**config.mk**
```make
export PLATFORM = ihp-sg13g2
export DESIGN_NAME = vga_timing_generator
export DESIGN_NICKNAME = d
export VERILOG_FILES = /design/src/rtl/vga_timing_pkg.sv /design/src/rtl/vga_wrap_counter.sv /design/src/rtl/vga_timing_generator.sv
export SDC_FILE = /design/constraint.sdc
export NUM_CORES = 1
export LEC_CHECK = 0
export BUFFER_PORTS_ARGS = -buffer_cell sg13g2_buf_2
export CAP_MARGIN = 20
export CORE_ASPECT_RATIO = 0.6
export CORE_MARGIN = 20
export CORE_UTILIZATION = 25
export DETAILED_ROUTE_END_ITERATION = 7
export GPL_ROUTABILITY_DRIVEN = 0
export GPL_TIMING_DRIVEN = 0
export HOLD_SLACK_MARGIN = 0.03
export PLACE_DENSITY = 0.49
export SYNTH_ARGS = -nofsm -noshare
export SYNTH_HDL_FRONTEND = slang
export SYNTH_SLANG_ARGS = --single-unit
```
**constraint.sdc**
```tcl
create_clock -name vga_clk -period 1.7 [get_ports vga_clk]
set_input_delay 0 -clock vga_clk [delete_from_list [all_inputs] [get_ports vga_clk]]
set_output_delay 0 -clock vga_clk [all_outputs]
set_load 0.01 [all_outputs]
```
**src/rtl/vga_timing_pkg.sv**
```systemverilog
// Shared raster timing constants and coordinate type for the VGA display path.
// Defaults describe 640x480 @ 60 Hz (800x525 total, 25 MHz pixel clock).
package vga_timing_pkg;

  localparam int unsigned COORD_W = 10;
  typedef logic [COORD_W-1:0] coord_t;

  localparam int unsigned DEF_H_VISIBLE = 640;
  localparam int unsigned DEF_H_FRONT   = 16;
  localparam int unsigned DEF_H_SYNC    = 96;
  localparam int unsigned DEF_H_BACK    = 48;
  localparam int unsigned DEF_V_VISIBLE = 480;
  localparam int unsigned DEF_V_FRONT   = 10;
  localparam int unsigned DEF_V_SYNC    = 2;
  localparam int unsigned DEF_V_BACK    = 33;

  localparam int unsigned H_TOTAL  = DEF_H_VISIBLE + DEF_H_FRONT + DEF_H_SYNC + DEF_H_BACK;
  localparam int unsigned V_TOTAL  = DEF_V_VISIBLE + DEF_V_FRONT + DEF_V_SYNC + DEF_V_BACK;
  localparam int unsigned HS_START = DEF_H_VISIBLE + DEF_H_FRONT;
  localparam int unsigned HS_END   = HS_START + DEF_H_SYNC;
  localparam int unsigned VS_START = DEF_V_VISIBLE + DEF_V_FRONT;
  localparam int unsigned VS_END   = VS_START + DEF_V_SYNC;

  // Half-open window test [lo, hi) used for the sync pulse decode.
  function automatic logic in_window(input coord_t v, input coord_t lo, input coord_t hi);
    return (v >= lo) && (v < hi);
  endfunction

endpackage

```
**src/rtl/vga_wrap_counter.sv**
```systemverilog
// 10-bit raster counter that wraps at MAX, with a registered one-cycle wrap pulse.
// count_next exposes the value the counter loads at the coming edge.
module vga_wrap_counter
  import vga_timing_pkg::*;
#(
  parameter int unsigned MAX = H_TOTAL - 1
) (
  input  logic   clk,
  input  logic   rst_n,
  input  logic   en,
  output coord_t count,
  output coord_t count_next,
  output logic   at_max,
  output logic   wrap
);

  localparam coord_t MAX_C = coord_t'(MAX);

  coord_t count_q, count_d;
  logic   wrap_q, wrap_d;

  always_comb begin
    count_d = count_q;
    wrap_d  = 1'b0;
    if (en) begin
      if (count_q == MAX_C) begin
        count_d = '0;
        wrap_d  = 1'b1;
      end else begin
        count_d = count_q + 10'd1;
      end
    end
  end

  always_ff @(posedge clk or negedge rst_n) begin
    if (!rst_n) begin
      count_q <= '0;
      wrap_q  <= 1'b0;
    end else begin
      count_q <= count_d;
      wrap_q  <= wrap_d;
    end
  end

  assign count      = count_q;
  assign count_next = count_d;
  assign at_max     = (count_q == MAX_C);
  assign wrap       = wrap_q;

endmodule

```
**src/rtl/vga_timing_generator.sv**
```systemverilog
// Raster scan generator: screen coordinates, blank, active-low syncs and frame pulses.
// Define VGA_SYNC_DELAY_EN to delay hs/vs/blank by one pixel for registered-colour renderers.
module vga_timing_generator
  import vga_timing_pkg::*;
#(
  parameter int unsigned H_VISIBLE   = DEF_H_VISIBLE,
  parameter int unsigned H_FRONT     = DEF_H_FRONT,
  parameter int unsigned H_SYNC      = DEF_H_SYNC,
  parameter int unsigned H_BACK      = DEF_H_BACK,
  parameter int unsigned V_VISIBLE   = DEF_V_VISIBLE,
  parameter int unsigned V_FRONT     = DEF_V_FRONT,
  parameter int unsigned V_SYNC      = DEF_V_SYNC,
  parameter int unsigned V_BACK      = DEF_V_BACK,
  parameter int unsigned FRAME_CNT_W = 16
) (
  input  logic                   vga_clk,
  input  logic                   reset_n,
  input  logic                   enable,
  output logic                   hs,
  output logic                   vs,
  output logic                   blank,
  output coord_t                 DrawX,
  output coord_t                 DrawY,
  output logic                   line_start,
  output logic                   frame_start,
  output logic [FRAME_CNT_W-1:0] frame_count
);

  localparam int unsigned H_TOT = H_VISIBLE + H_FRONT + H_SYNC + H_BACK;
  localparam int unsigned V_TOT = V_VISIBLE + V_FRONT + V_SYNC + V_BACK;

  localparam coord_t VIS_X = coord_t'(H_VISIBLE);
  localparam coord_t VIS_Y = coord_t'(V_VISIBLE);
  localparam coord_t HS_LO = coord_t'(H_VISIBLE + H_FRONT);
  localparam coord_t HS_HI = coord_t'(H_VISIBLE + H_FRONT + H_SYNC);
  localparam coord_t VS_LO = coord_t'(V_VISIBLE + V_FRONT);
  localparam coord_t VS_HI = coord_t'(V_VISIBLE + V_FRONT + V_SYNC);

  if (H_TOT > 1024 || V_TOT > 1024) begin : g_bad_timing
    $error("vga_timing_generator: H_TOTAL and V_TOTAL must not exceed 1024");
  end

  coord_t x_next, y_next;
  logic   x_at_max, y_at_max;
  logic   x_wrap, y_wrap;

  vga_wrap_counter #(.MAX(H_TOT - 1)) u_h_cnt (
    .clk        (vga_clk),
    .rst_n      (reset_n),
    .en         (enable),
    .count      (DrawX),
    .count_next (x_next),
    .at_max     (x_at_max),
    .wrap       (x_wrap)
  );

  // The vertical counter only moves on the cycle the horizontal one wraps.
  vga_wrap_counter #(.MAX(V_TOT - 1)) u_v_cnt (
    .clk        (vga_clk),
    .rst_n      (reset_n),
    .en         (enable && x_at_max),
    .count      (DrawY),
    .count_next (y_next),
    .at_max     (y_at_max),
    .wrap       (y_wrap)
  );

  logic                   hs_q, hs_d;
  logic                   vs_q, vs_d;
  logic                   blank_q, blank_d;
  logic [FRAME_CNT_W-1:0] frame_count_q, frame_count_d;

  // Decode from the next coordinates so the registered flags line up with DrawX/DrawY.
  always_comb begin
    hs_d          = hs_q;
    vs_d          = vs_q;
    blank_d       = blank_q;
    frame_count_d = frame_count_q;
    if (enable) begin
      hs_d    = !in_window(x_next, HS_LO, HS_HI);
      vs_d    = !in_window(y_next, VS_LO, VS_HI);
      blank_d = (x_next < VIS_X) && (y_next < VIS_Y);
      if (x_at_max && y_at_max) begin
        frame_count_d = frame_count_q + FRAME_CNT_W'(1);
      end
    end
  end

  always_ff @(posedge vga_clk or negedge reset_n) begin
    if (!reset_n) begin
      hs_q          <= 1'b1;
      vs_q          <= 1'b1;
      blank_q       <= 1'b0;
      frame_count_q <= '0;
    end else begin
      hs_q          <= hs_d;
      vs_q          <= vs_d;
      blank_q       <= blank_d;
      frame_count_q <= frame_count_d;
    end
  end

`ifdef VGA_SYNC_DELAY_EN
  logic hs_dly_q, hs_dly_d;
  logic vs_dly_q, vs_dly_d;
  logic blank_dly_q, blank_dly_d;

  // Extra stage holds with the scan so a stall never lets the flags drift from the coordinates.
  always_comb begin
    hs_dly_d    = hs_dly_q;
    vs_dly_d    = vs_dly_q;
    blank_dly_d = blank_dly_q;
    if (enable) begin
      hs_dly_d    = hs_q;
      vs_dly_d    = vs_q;
      blank_dly_d = blank_q;
    end
  end

  always_ff @(posedge vga_clk or negedge reset_n) begin
    if (!reset_n) begin
      hs_dly_q    <= 1'b1;
      vs_dly_q    <= 1'b1;
      blank_dly_q <= 1'b0;
    end else begin
      hs_dly_q    <= hs_dly_d;
      vs_dly_q    <= vs_dly_d;
      blank_dly_q <= blank_dly_d;
    end
  end

  assign hs    = hs_dly_q;
  assign vs    = vs_dly_q;
  assign blank = blank_dly_q;
`else
  assign hs    = hs_q;
  assign vs    = vs_q;
  assign blank = blank_q;
`endif

  assign line_start  = x_wrap;
  assign frame_start = y_wrap;
  assign frame_count = frame_count_q;

endmodule

```
---- Word-level counts from Yosys, hierarchy flattened ----
Index checks and enable logic that the tools add are counted.
storage, ports and cells
  register bits after elaboration ......... 41
  word-level logic and storage cells ...... 35
cells by class
  reductions and logical operators ........ 8
  mux-type cells .......................... 8
  add/sub/neg operators ................... 3
  $lt $le $gt $ge ......................... 6
  equality and inequality tests ........... 2
operators by type and width
  kind                                                          count
  2-to-1 mux 10 bit                                             4
  adder 10 x 1 -> 10 bit (second input constant)                2
  == test 10 bit (second input constant)                        2
  less-than comparator 10 bit (second input constant)           2
  less-than comparator 10 x 9 -> 1 bit (second input constant)  2
  adder 16 x 1 -> 16 bit (second input constant)                1
  >= comparator 10 bit (second input constant)                  1
  >= comparator 10 x 9 -> 1 bit (second input constant)         1
  logical AND 1 bit                                             5
  2-to-1 mux 1 bit                                              4
  zero test 1 bit                                               2
  AND reduction 2 bit                                           1

---- Depth between registers and ports, before layout ----
Gate-level depths: netlist of the first run.
  depth in word-level cells ............... 6
  mapped depth ............................ 8
  gate-level depth less buffers ........... 6

---- By module ----
Synthesis of the first run repeated with hierarchy kept, for this count alone.
second synthesis, totals
  cell total of the unflattened synthesis .. 171
  area total of the unflattened synthesis .. 3414.7 µm²
by module, submodules not included
  module                      area each (µm²)  seq. area each (µm²)  instances  cells an instance
  vga_timing_generator        1571.3           930.8                 1          78
  vga_wrap_counter (u_h_cnt)  947.1            538.9                 1          48
  vga_wrap_counter (u_v_cnt)  896.3            538.9                 1          45

---- Worst setup path after synthesis of the first run ----
OpenSTA, ideal clock, no wires.
  path type ............................... reg2reg
  start point ............................. reg u_h_cnt.count_q[1], in the netlist u_h_cnt.count[1]
  end point ............................... reg frame_count_q[14], in the netlist frame_count[14]
  arrival time ............................ 1335 ps
  setup slack ............................. 242 ps
  cell stages (with the launch flop) ...... 9
  cells stage by stage .................... dfrbpq_1 -> and4_2 -> nand3_1 -> buf_4 -> nor3_2 -> and4_2 -> buf_8 -> nand3_1 -> xnor2_1
on the way
  longest elaborated chain between the ends .. 3
ends and longest elaborated chain
  item                           line                        RTL
  start: declaration             vga_wrap_counter.sv:19      coord_t count_q, count_d;
  start signal: assignment       vga_wrap_counter.sv:40      count_q <= count_d;
  == test 10 bit                 vga_wrap_counter.sv:47      assign at_max = (count_q == MAX_C);
  logical AND 1 bit              vga_timing_generator.sv:83  if (x_at_max && y_at_max) begin
  AND reduction 2 bit (no line)  n/a
  end signal: assignment         vga_timing_generator.sv:99  frame_count_q <= frame_count_d;
  end: declaration               vga_timing_generator.sv:71  logic [FRAME_CNT_W-1:0] frame_count_q, frame_count_d;
No other way between the ends.
A chain may end at the register's enable or synchronous reset.

---- Worst setup path in the final report of the first run ----
  start point ............................. reg u_h_cnt.count_q[1], in the netlist u_h_cnt.count[1]
  end point ............................... reg frame_count_q[8], in the netlist frame_count[8]
The elaborated chain is that of the path after synthesis.

==> flow_metrics.py, run 1 <==
metrics = {
    "cts": {
        "cts_root_buffer": "buf_8",
        "clk_path_buf_depth": 2,
        "cts_sinks": 41,
        "insertion_delay_ns": 0.17,
        "cts.clk_slew.worst_paths_ns": 0.03,
        "cts_tree": "built",
        "cts.htree.levels": 3,
        "cts_inserted_buffers": 9,
    },
    "routing": {
        "wl_mm": 7.00,
        "avgRoutedWirePerCell_um": 27.7,
        "vias": 1454,
        "drt-initial-drc-count": 67,
        "antenna_left": 0,
        "viasPerCell": 5.75,
        "firstDrtPassIters": 4,
        "post-route-drc-count": 0,
    },
    "grt": {
        "antenna_found_initial": 0,
        "grt_pass1_wl_mm": 10.7,
        "grt_pass1_vias": 1687,
        "grt_max_degree": 9,
        "grt_use_total_pct": 3.91,
        "gr-total-overflow": 0,
    },
    "yosys": {
        "synth_area_um2": 3500,
        "synth_flop_cell": "dfrbpq_1",
        "ys_seq_area_share_pct": 57.4,
        "synthesis.nets": 184,
        "ys_ff_latch": 41,
        "syn_avg_cell_area_um2": 19.3,
        "ys_types": 27,
        "syn_inst": 181,
        "yosys_warnings": 1,
    },
    "setup_path": {
        "cp.required_ns": 1.75,
        "crit_arrival_ns": 1.65,
        "crit_type": "reg2reg",
        "critPathTopFamily": "simple AND/OR/NAND/NOR gates",
        "cp_max_fo": 8,
        "start_kind": "flop",
        "crit_chain": "and4_2 -> nand3_1 -> buf_4 -> nor3_2 -> and4_2 -> buf_8 -> buf_2 -> nand3_1 -> xnor2_1",
        "slowest_delay_ns": 0.24,
        "path_buf_inv": 3,
        "cp-end-kind": "flop",
        "cpMaxStageDelayCell": "and4_2",
    },
    "final_layout": {
        "finalNetCount": 251,
        "area_growth_pct": 21.5,
        "layout-drive-gt1-share_pct": 24.9,
        "n_antenna_cell": 0,
        "final_cell_mix": "buf_2, dfrbpq_1, xnor2_1",
        "design_area_um2": 4250,
        "regArea_um2": 2010,
        "n_fill_cell": 895,
        "final_common_cell": "buf_2",
        "multiInputGateArea_um2": 1380,
    },
    "floorplan": {
        "taps": 0,
        "ios": 44,
        "die_h_um": 132,
        "start_util_pct": 26.5,
        "dieWidth_um": 193,
        "fp.dieArea_um2": 25400,
        "num_rows": 23,
        "core_area_um2": 13200,
    },
    "run": {
        "max_cap_violations": 0,
    },
    "sta": {
        "min_period_ns": 1.60,
        "max_freq_mhz": 627,
        "post-route-period-util_pct": 93.9,
        "final_max_slew_viol_count": 0,
        "final_hold_viol_count": 0,
        "tightest_slew_ns": 0.277,
        "max-slew-margin-rel_pct": 88.9,
        "fin_setup_tns_ns": 0,
        "skew_ns": 0.00180,
        "rsz0062_at_grt": "no",
        "drv_fanout": 0,
        "setup_viol": 0,
    },
    "hold_path": {
        "hp-class": "in2reg",
    },
    "placement": {
        "detailed_place_hpwl_mm": 5.46,
        "portBuffers": 43,
        "placed_area_um2": 3960,
    },
    "pwr": {
        "leakage_uw": 0.577,
        "ir_drop_v": 0.00538,
        "power_density_nw_per_um2": 559,
        "power.total_uw": 2380,
    },
    "outcome": {
        "status": "completed",
    },
}
synthesized netlist by cell type, drive strengths merged (3+ instances only):
cell type / n / area [µm²]
nor3: 11 / 107
xnor2: 24 / 348
a21oi: 4 / 36.3
nor2b: 3 / 27.2
xor2: 8 / 116
nand2: 14 / 102
buf: 4 / 68.9
and3: 4 / 50.8
a221oi: 3 / 43.5
inv: 9 / 49.0
nand4: 8 / 87.1
nor2: 11 / 83.5
nand3: 15 / 136
dfrbpq: 41 / 2010
o21ai: 6 / 54.4
and2: 6 / 54.4
through the flow:
step                setup slack (ns)  instances  utilization, %  hold slack (ns)
floorplan                      0.242        181               -           0.0732
global placement             -0.0429        224            29.4            0.206
detailed placement            -0.286        233            29.9            0.204
CTS                           0.0277        253            32.1           0.0480
global route                 0.00240        253            32.2           0.0587
finish                         0.104        253            32.2           0.0567
worst reg2reg max path: cells and delay by family, from the launching register on:
family                    cells  stage delay [ns]
and+or+nand+nor               5             0.83
xor gates and xnor gates      1             0.11
DFF                           1             0.22
buffers and inverters         3             0.32
area by class of cell:
class	instances	share of cell area, %
repair buffers	56	11.6
plain buffers	4	1.62
multi-input cells	127	32.5
flip-flops and latches	41	47.2
clock buffers	9	4.99
clock inverters	7	0.896
inverters	9	1.15
cell families (layout without fill, tap and decap cells):
| group | after synthesis | count (layout) | share of synthesized area (%) |
|---|---|---|---|
| AOI/OAI and AO/OA | 15 | 15 | 4.56 |
| xor gates and xnor gates | 32 | 32 | 13.3 |
| buffers and inverters | 13 | 85 | 3.37 |
| DFF | 41 | 41 | 57.4 |
| muxes | 1 | 1 | 0.570 |
| and+or+nand+nor | 79 | 79 | 20.9 |
per-layer routing:
metal   wire length, µm  share of wire [%]  up-vias  track usage (%)
Metal2             3300                 47      657             8.09
Metal4               31               0.44        0                0
Metal1                -                  -      792                -
Metal3             3670                 52        5             7.56
Metal5                0                  0        -                0
worst paths after layout:
check                                 start                to  slack [ns]  cells after the start
max reg2reg                u_h_cnt.count[1]    frame_count[8]        0.10                      9
min                                  enable  u_h_cnt.count[1]        0.06                      3
min reg2reg                 frame_count[15]   frame_count[15]        0.28                      1
min in group asynchronous           reset_n    frame_count[5]        0.16                      2
max in group asynchronous           reset_n  u_h_cnt.count[3]        1.21                      3
max                        u_h_cnt.count[1]    frame_count[8]        0.10                      9
registers in the layout, summed over array words and instances (netlist names):
| signal | count |
|---|---|
| u_v_cnt.wrap | 1 |
| u_v_cnt.count | 10 |
| hs | 1 |
| blank | 1 |
| u_h_cnt.count | 10 |
| frame_count | 16 |
| u_h_cnt.wrap | 1 |
| vs | 1 |
where the power goes:
part | internal [µW] | switching [µW] | total [µW]
sequential | 1420 | 75.7 | 1490
clock | 401 | 269 | 671
combinational | 106 | 112 | 218
total | 1920 | 457 | 2380
repair_timing:
action                                 CTS  global route
pin swaps                                3             0
gates resized for setup                  0             2
endpoints found under the hold margin    2             0
hold buffers                             1             0
setup endpoints to repair               12            10
setup buffers                            3             0
Note: power is estimated with default switching activity, not from simulation.
==> inputs of run 2 (changes only) <==
--- a/config.mk
+++ b/config.mk
@@ -10,6 +10,7 @@
 export CORE_ASPECT_RATIO = 0.6
 export CORE_MARGIN = 20
 export CORE_UTILIZATION = 25
+export CTS_BUF_LIST = sg13g2_buf_4 sg13g2_buf_8
 export DETAILED_ROUTE_END_ITERATION = 7
 export GPL_ROUTABILITY_DRIVEN = 0
 export GPL_TIMING_DRIVEN = 0
==> constraint.sdc (replaced) <==
create_clock -name vga_clk -period 1.65 [get_ports vga_clk]
set_input_delay 0 -clock vga_clk [delete_from_list [all_inputs] [get_ports vga_clk]]
set_output_delay 0 -clock vga_clk [all_outputs]
set_load 0.01 [all_outputs]
==> run 2 against run 1 <==
  * Clock power rose by 3%
  * Critical path type unchanged
  * Final cell count rose by 1.6%
  * Critical path depth fell by 1
  * Largest power group unchanged
  * Critical endpoint is now frame_count[15]
==> flow_metrics.py, run 2 (synthesis results as in run 1) <==
metrics = {
    "outcome": {
        "status": "completed",
    },
    "cts": {
        "cts.htree.levels": 3,
        "cts_root_buffer": "buf_8",
        "insertion_delay_ns": 0.18,
        "cts_sinks": 41,
        "cts.clk_slew.worst_paths_ns": 0.03,
        "cts_inserted_buffers": 9,
        "cts_tree": "built",
        "clk_path_buf_depth": 2,
    },
    "setup_path": {
        "slowest_delay_ns": 0.24,
        "start_kind": "flop",
        "cp-end-kind": "flop",
        "crit_arrival_ns": 1.60,
        "cp_max_fo": 7,
        "path_buf_inv": 2,
        "crit_chain": "and4_2 -> nand3_1 -> buf_4 -> nor3_2 -> and4_2 -> buf_1 -> nand4_1 -> xnor2_1",
        "cp.required_ns": 1.71,
        "cpMaxStageDelayCell": "and4_2",
        "worst_path_most_repeated_cell": "and4_2",
        "critPathTopFamily": "simple AND/OR/NAND/NOR gates",
        "crit_type": "reg2reg",
    },
    "grt": {
        "grt_pass1_wl_mm": 10.7,
        "grt_pass1_vias": 1687,
        "antenna_found_initial": 0,
        "gr-total-overflow": 0,
        "grt_use_total_pct": 3.91,
        "grt_max_degree": 9,
    },
    "floorplan": {
        "core_area_um2": 13200,
        "start_util_pct": 26.5,
        "fp.dieArea_um2": 25400,
        "ios": 44,
        "dieWidth_um": 193,
        "die_h_um": 132,
        "num_rows": 23,
        "taps": 0,
    },
    "run": {
        "max_cap_violations": 0,
    },
    "pwr": {
        "pwr-share-comb_pct": 9.2,
        "sw_frac_of_total_pct": 19.1,
        "p_sw_uw": 470,
        "pwr-share-seq_pct": 62.6,
        "power_density_nw_per_um2": 572,
        "ir_drop_v": 0.00554,
        "p_clk_share_pct": 28.2,
        "leakage_uw": 0.574,
        "p_int_uw": 1980,
    },
    "sta": {
        "final_max_slew_viol_count": 0,
        "setup_viol": 0,
        "max_freq_mhz": 649,
        "skew_ns": 0.00149,
        "post-route-period-util_pct": 93.4,
        "rsz0062_at_grt": "no",
        "min_period_ns": 1.54,
        "tightest_slew_ns": 0.252,
        "fin_setup_tns_ns": 0,
        "final_hold_viol_count": 0,
        "max-slew-margin-rel_pct": 89.9,
        "drv_fanout": 0,
    },
    "final_layout": {
        "final_util_pct": 32.5,
        "finalNetCount": 255,
        "largest_register_ff_count": 16,
        "n_fill_cell": 897,
        "area_growth_pct": 22.6,
        "final_common_cell": "buf_2",
        "layout-drive-gt1-share_pct": 25.3,
        "regArea_um2": 2010,
        "multiInputGateArea_um2": 1380,
        "n_antenna_cell": 0,
        "final_cell_mix": "buf_2, dfrbpq_1, xnor2_1",
    },
    "routing": {
        "vias": 1476,
        "avgRoutedWirePerCell_um": 27.4,
        "post-route-drc-count": 0,
        "viasPerCell": 5.74,
        "wl_mm": 7.05,
        "drt-initial-drc-count": 53,
        "antenna_left": 0,
        "firstDrtPassIters": 4,
    },
    "placement": {
        "detailed_place_hpwl_mm": 5.46,
        "portBuffers": 43,
    },
    "hold_path": {
        "hp-class": "in2reg",
    },
}
[run 2: cell types whose count changed in the layout (fill, tap and decap cells not counted)]
cell | previous run | this run
dfrbpq_2 | 0 | 1
buf_4 | 1 | 2
dfrbpq_1 | 41 | 40
buf_1 | 12 | 15
[run 2: timing repair]
| action | 4_1_cts | 5_1_grt |
|---|---|---|
| endpoints found under the hold margin | 2 | 0 |
| hold buffers | 1 | 0 |
| cloned | 0 | 0 |
| setup endpoints to repair | 15 | 8 |
| pin swaps | 3 | 8 |
| setup buffers | 3 | 4 |
| gates resized for setup | 2 | 2 |
[run 2: tightest hold or removal path: stages]
cell and delay [ns]:
buf_2 0.09, nand2_1 0.05, xnor2_1 0.05
[run 2: path summary, 6_finish.rpt]
kind                       cells after the start             start               end  slack, ns
hold / removal                                 3            enable  u_h_cnt.count[1]       0.05
setup / recovery                               8  u_h_cnt.count[1]   frame_count[15]       0.11
hold reg to reg                                1   frame_count[15]   frame_count[15]       0.28
setup reg to reg                               8  u_h_cnt.count[1]   frame_count[15]       0.11
max in group asynchronous                      3           reset_n  u_h_cnt.count[3]       1.16
min in group asynchronous                      2           reset_n    frame_count[5]       0.16
[run 2: layout make-up]
type	count	area share [%]
Buffer	4	1.61
Multi-Input combinational cell	127	32.2
Clock inverter	7	0.888
Clock buffer	9	4.95
Inverter	9	1.14
Timing Repair Buffer	60	12.4
Sequential cell	41	46.8
[run 2: through the flow]
| stage | hold slack, ns | total power, µW | instances | instance area [µm²] | setup slack, ns |
|---|---|---|---|---|---|
| 6_report | 0.0529 | 2460 | 257 | 4290 | 0.109 |
| 5_1_grt | 0.0567 | 2550 | 257 | 4290 | 0.0000542 |
| 4_1_cts | 0.0480 | 2470 | 253 | 4250 | 0.0467 |
| 3_5_place_dp | 0.204 | 1780 | 233 | 3960 | -0.336 |
| 3_3_place_gp | 0.206 | 1770 | 224 | 3890 | -0.0929 |
| 2_1_floorplan | 0.0732 | 1660 | 181 | 3500 | 0.192 |
[run 2: power groups by stage]
stage / Sequential, µW / Clock [µW] / Combinational, µW
after global placement: 1550 / 0 / 226
final: 1540 / 691 / 226
after global routing: 1550 / 744 / 257
after detailed placement: 1550 / 0 / 230
after floorplan: 1550 / 0 / 107
after CTS: 1540 / 704 / 232
[run 2: routing by layer]
layer | vias up | routed length [µm] | GRT usage, %
Metal5 | - | 0 | 0
Metal2 | 667 | 3400 | 8.09
Metal3 | 6 | 3630 | 7.56
Metal4 | 0 | 24 | 0
Metal1 | 803 | - | -
==> inputs of run 3 (changes only) <==
--- a/config.mk
+++ b/config.mk
@@ -16,6 +16,7 @@
 export GPL_TIMING_DRIVEN = 0
 export HOLD_SLACK_MARGIN = 0.03
 export PLACE_DENSITY = 0.49
+export RECOVER_POWER = 50
 export SYNTH_ARGS = -nofsm -noshare
 export SYNTH_HDL_FRONTEND = slang
 export SYNTH_SLANG_ARGS = --single-unit
==> run 3 against run 2 <==
  * Critical endpoint unchanged
  * Global-route usage stayed put
  * Final cell count stayed put
  * Design area is 0.89% lower
  * Largest power group unchanged
==> flow_metrics.py, run 3 (synthesis results as in run 1) <==
metrics = {
    "cts": {
        "cts_tree": "built",
        "insertion_delay_ns": 0.17,
        "cts.clk_slew.worst_paths_ns": 0.03,
        "clk_path_buf_depth": 2,
        "cts_root_buffer": "buf_8",
        "cts_inserted_buffers": 9,
        "cts_sinks": 41,
        "cts.htree.levels": 3,
    },
    "final_layout": {
        "layout-drive-gt1-share_pct": 17.1,
        "design_area_um2": 4250,
        "n_antenna_cell": 0,
        "final_common_cell": "dfrbpq_1",
        "finalNetCount": 255,
        "final_util_pct": 32.2,
        "n_fill_cell": 906,
        "regArea_um2": 2010,
        "final_cell_mix": "dfrbpq_1, buf_1, xnor2_1",
        "largest_register_ff_count": 16,
        "multiInputGateArea_um2": 1380,
        "area_growth_pct": 21.5,
    },
    "setup_path": {
        "cp_max_fo": 7,
        "cp_num_cells": 8,
        "crit_arrival_ns": 1.61,
        "cp.required_ns": 1.71,
        "path_buf_inv": 2,
        "start_kind": "flop",
        "crit_type": "reg2reg",
        "cp-end-kind": "flop",
        "slowest_delay_ns": 0.25,
        "crit_chain": "and4_2 -> nand3_1 -> buf_4 -> nor3_2 -> and4_2 -> buf_1 -> nand4_1 -> xnor2_1",
        "r2r_cells": 8,
        "critPathTopFamily": "simple AND/OR/NAND/NOR gates",
        "cpMaxStageDelayCell": "and4_2",
        "worst_path_most_repeated_cell": "and4_2",
    },
    "pwr": {
        "leakage_uw": 0.573,
        "power_density_nw_per_um2": 576,
        "ir_drop_v": 0.00554,
    },
    "sta": {
        "drv_fanout": 0,
        "fin_setup_tns_ns": 0,
        "min_period_ns": 1.55,
        "max-slew-margin-rel_pct": 90.3,
        "tightest_slew_ns": 0.243,
        "final_hold_viol_count": 0,
        "setup_viol": 0,
        "skew_ns": 0.00185,
        "final_max_slew_viol_count": 0,
        "max_freq_mhz": 644,
        "holdWs_ns": 0.0533,
        "post-route-period-util_pct": 94.0,
        "setup_slack_ns": 0.0984,
        "rsz0062_at_grt": "no",
    },
    "hold_path": {
        "hold_depth": 3,
        "hp-class": "in2reg",
    },
    "floorplan": {
        "num_rows": 23,
        "start_util_pct": 26.5,
        "fp.dieArea_um2": 25400,
        "taps": 0,
        "die_h_um": 132,
        "ios": 44,
        "dieWidth_um": 193,
        "core_area_um2": 13200,
    },
    "grt": {
        "grt_pass1_wl_mm": 10.7,
        "grt_max_degree": 9,
        "antenna_found_initial": 0,
        "gr-total-overflow": 0,
        "grt_use_total_pct": 3.91,
        "grt_pass1_vias": 1687,
    },
    "routing": {
        "antenna_left": 0,
        "wl_metal4_um": 31,
        "wl_mm": 7.05,
        "topRoutingLayerUsed": "Metal5",
        "firstDrtPassIters": 4,
        "viasPerCell": 5.77,
        "wl_metal2_mm": 3.36,
        "drt-initial-drc-count": 63,
        "vias": 1484,
        "post-route-drc-count": 0,
        "avgRoutedWirePerCell_um": 27.4,
        "wl_metal3_mm": 3.61,
    },
    "placement": {
        "place_ws_ns": -0.336,
        "detailed_place_hpwl_mm": 5.46,
        "portBuffers": 43,
        "placed_area_um2": 3960,
    },
    "outcome": {
        "status": "completed",
    },
    "run": {
        "max_cap_violations": 0,
    },
}
## run 3: layout make-up
| cell class | instances | share of cell area (%) |
|---|---|---|
| Multi-Input combinational cell | 127 | 32.5 |
| Buffer | 4 | 1.62 |
| Clock buffer | 9 | 4.99 |
| Inverter | 9 | 1.15 |
| Timing Repair Buffer | 60 | 11.6 |
| Sequential cell | 41 | 47.2 |
| Clock inverter | 7 | 0.896 |
## run 3: path summary, 6_finish.rpt
kind	startpoint	endpoint	slack, ns
min reg2reg	frame_count[15]	frame_count[15]	0.28
max reg2reg	u_h_cnt.count[1]	frame_count[15]	0.1
min in group asynchronous	reset_n	frame_count[5]	0.20
max	u_h_cnt.count[1]	frame_count[15]	0.1
min	enable	u_h_cnt.count[1]	0.05
max in group asynchronous	reset_n	u_h_cnt.count[3]	1.12
## run 3: metal layers
layer / vias to the layer above / GRT usage (%)
Metal5: - / 0
Metal4: 2 / 0
Metal3: 6 / 7.56
Metal2: 674 / 8.09
Metal1: 802 / -
## run 3: power by group
group	switching [µW]	internal [µW]	total, µW
Sequential	76.9	1460	1540
Clock	278	413	692
Combinational	115	106	221
## run 3: timing repair
item                                    in CTS  in global routing
hold buffers                                 1                  0
endpoints found under the setup margin      15                  8
resized for setup                            2                  2
setup buffers                                3                  4
pin swaps                                    3                  8
endpoints found under the hold margin        2                  0
## run 3: through the flow
step	cells	total power, µW
after floorplan	181	1660
after global placement	224	1770
after detailed placement	233	1780
after CTS	253	2470
after global routing	257	2550
final	257	2450
## run 3: tightest hold or removal path: cells and delay by family
family,cells,cell delay [ns]
buffers and inverters,1,0.09
AND/OR/NAND/NOR,1,0.05
XOR/XNOR,1,0.05
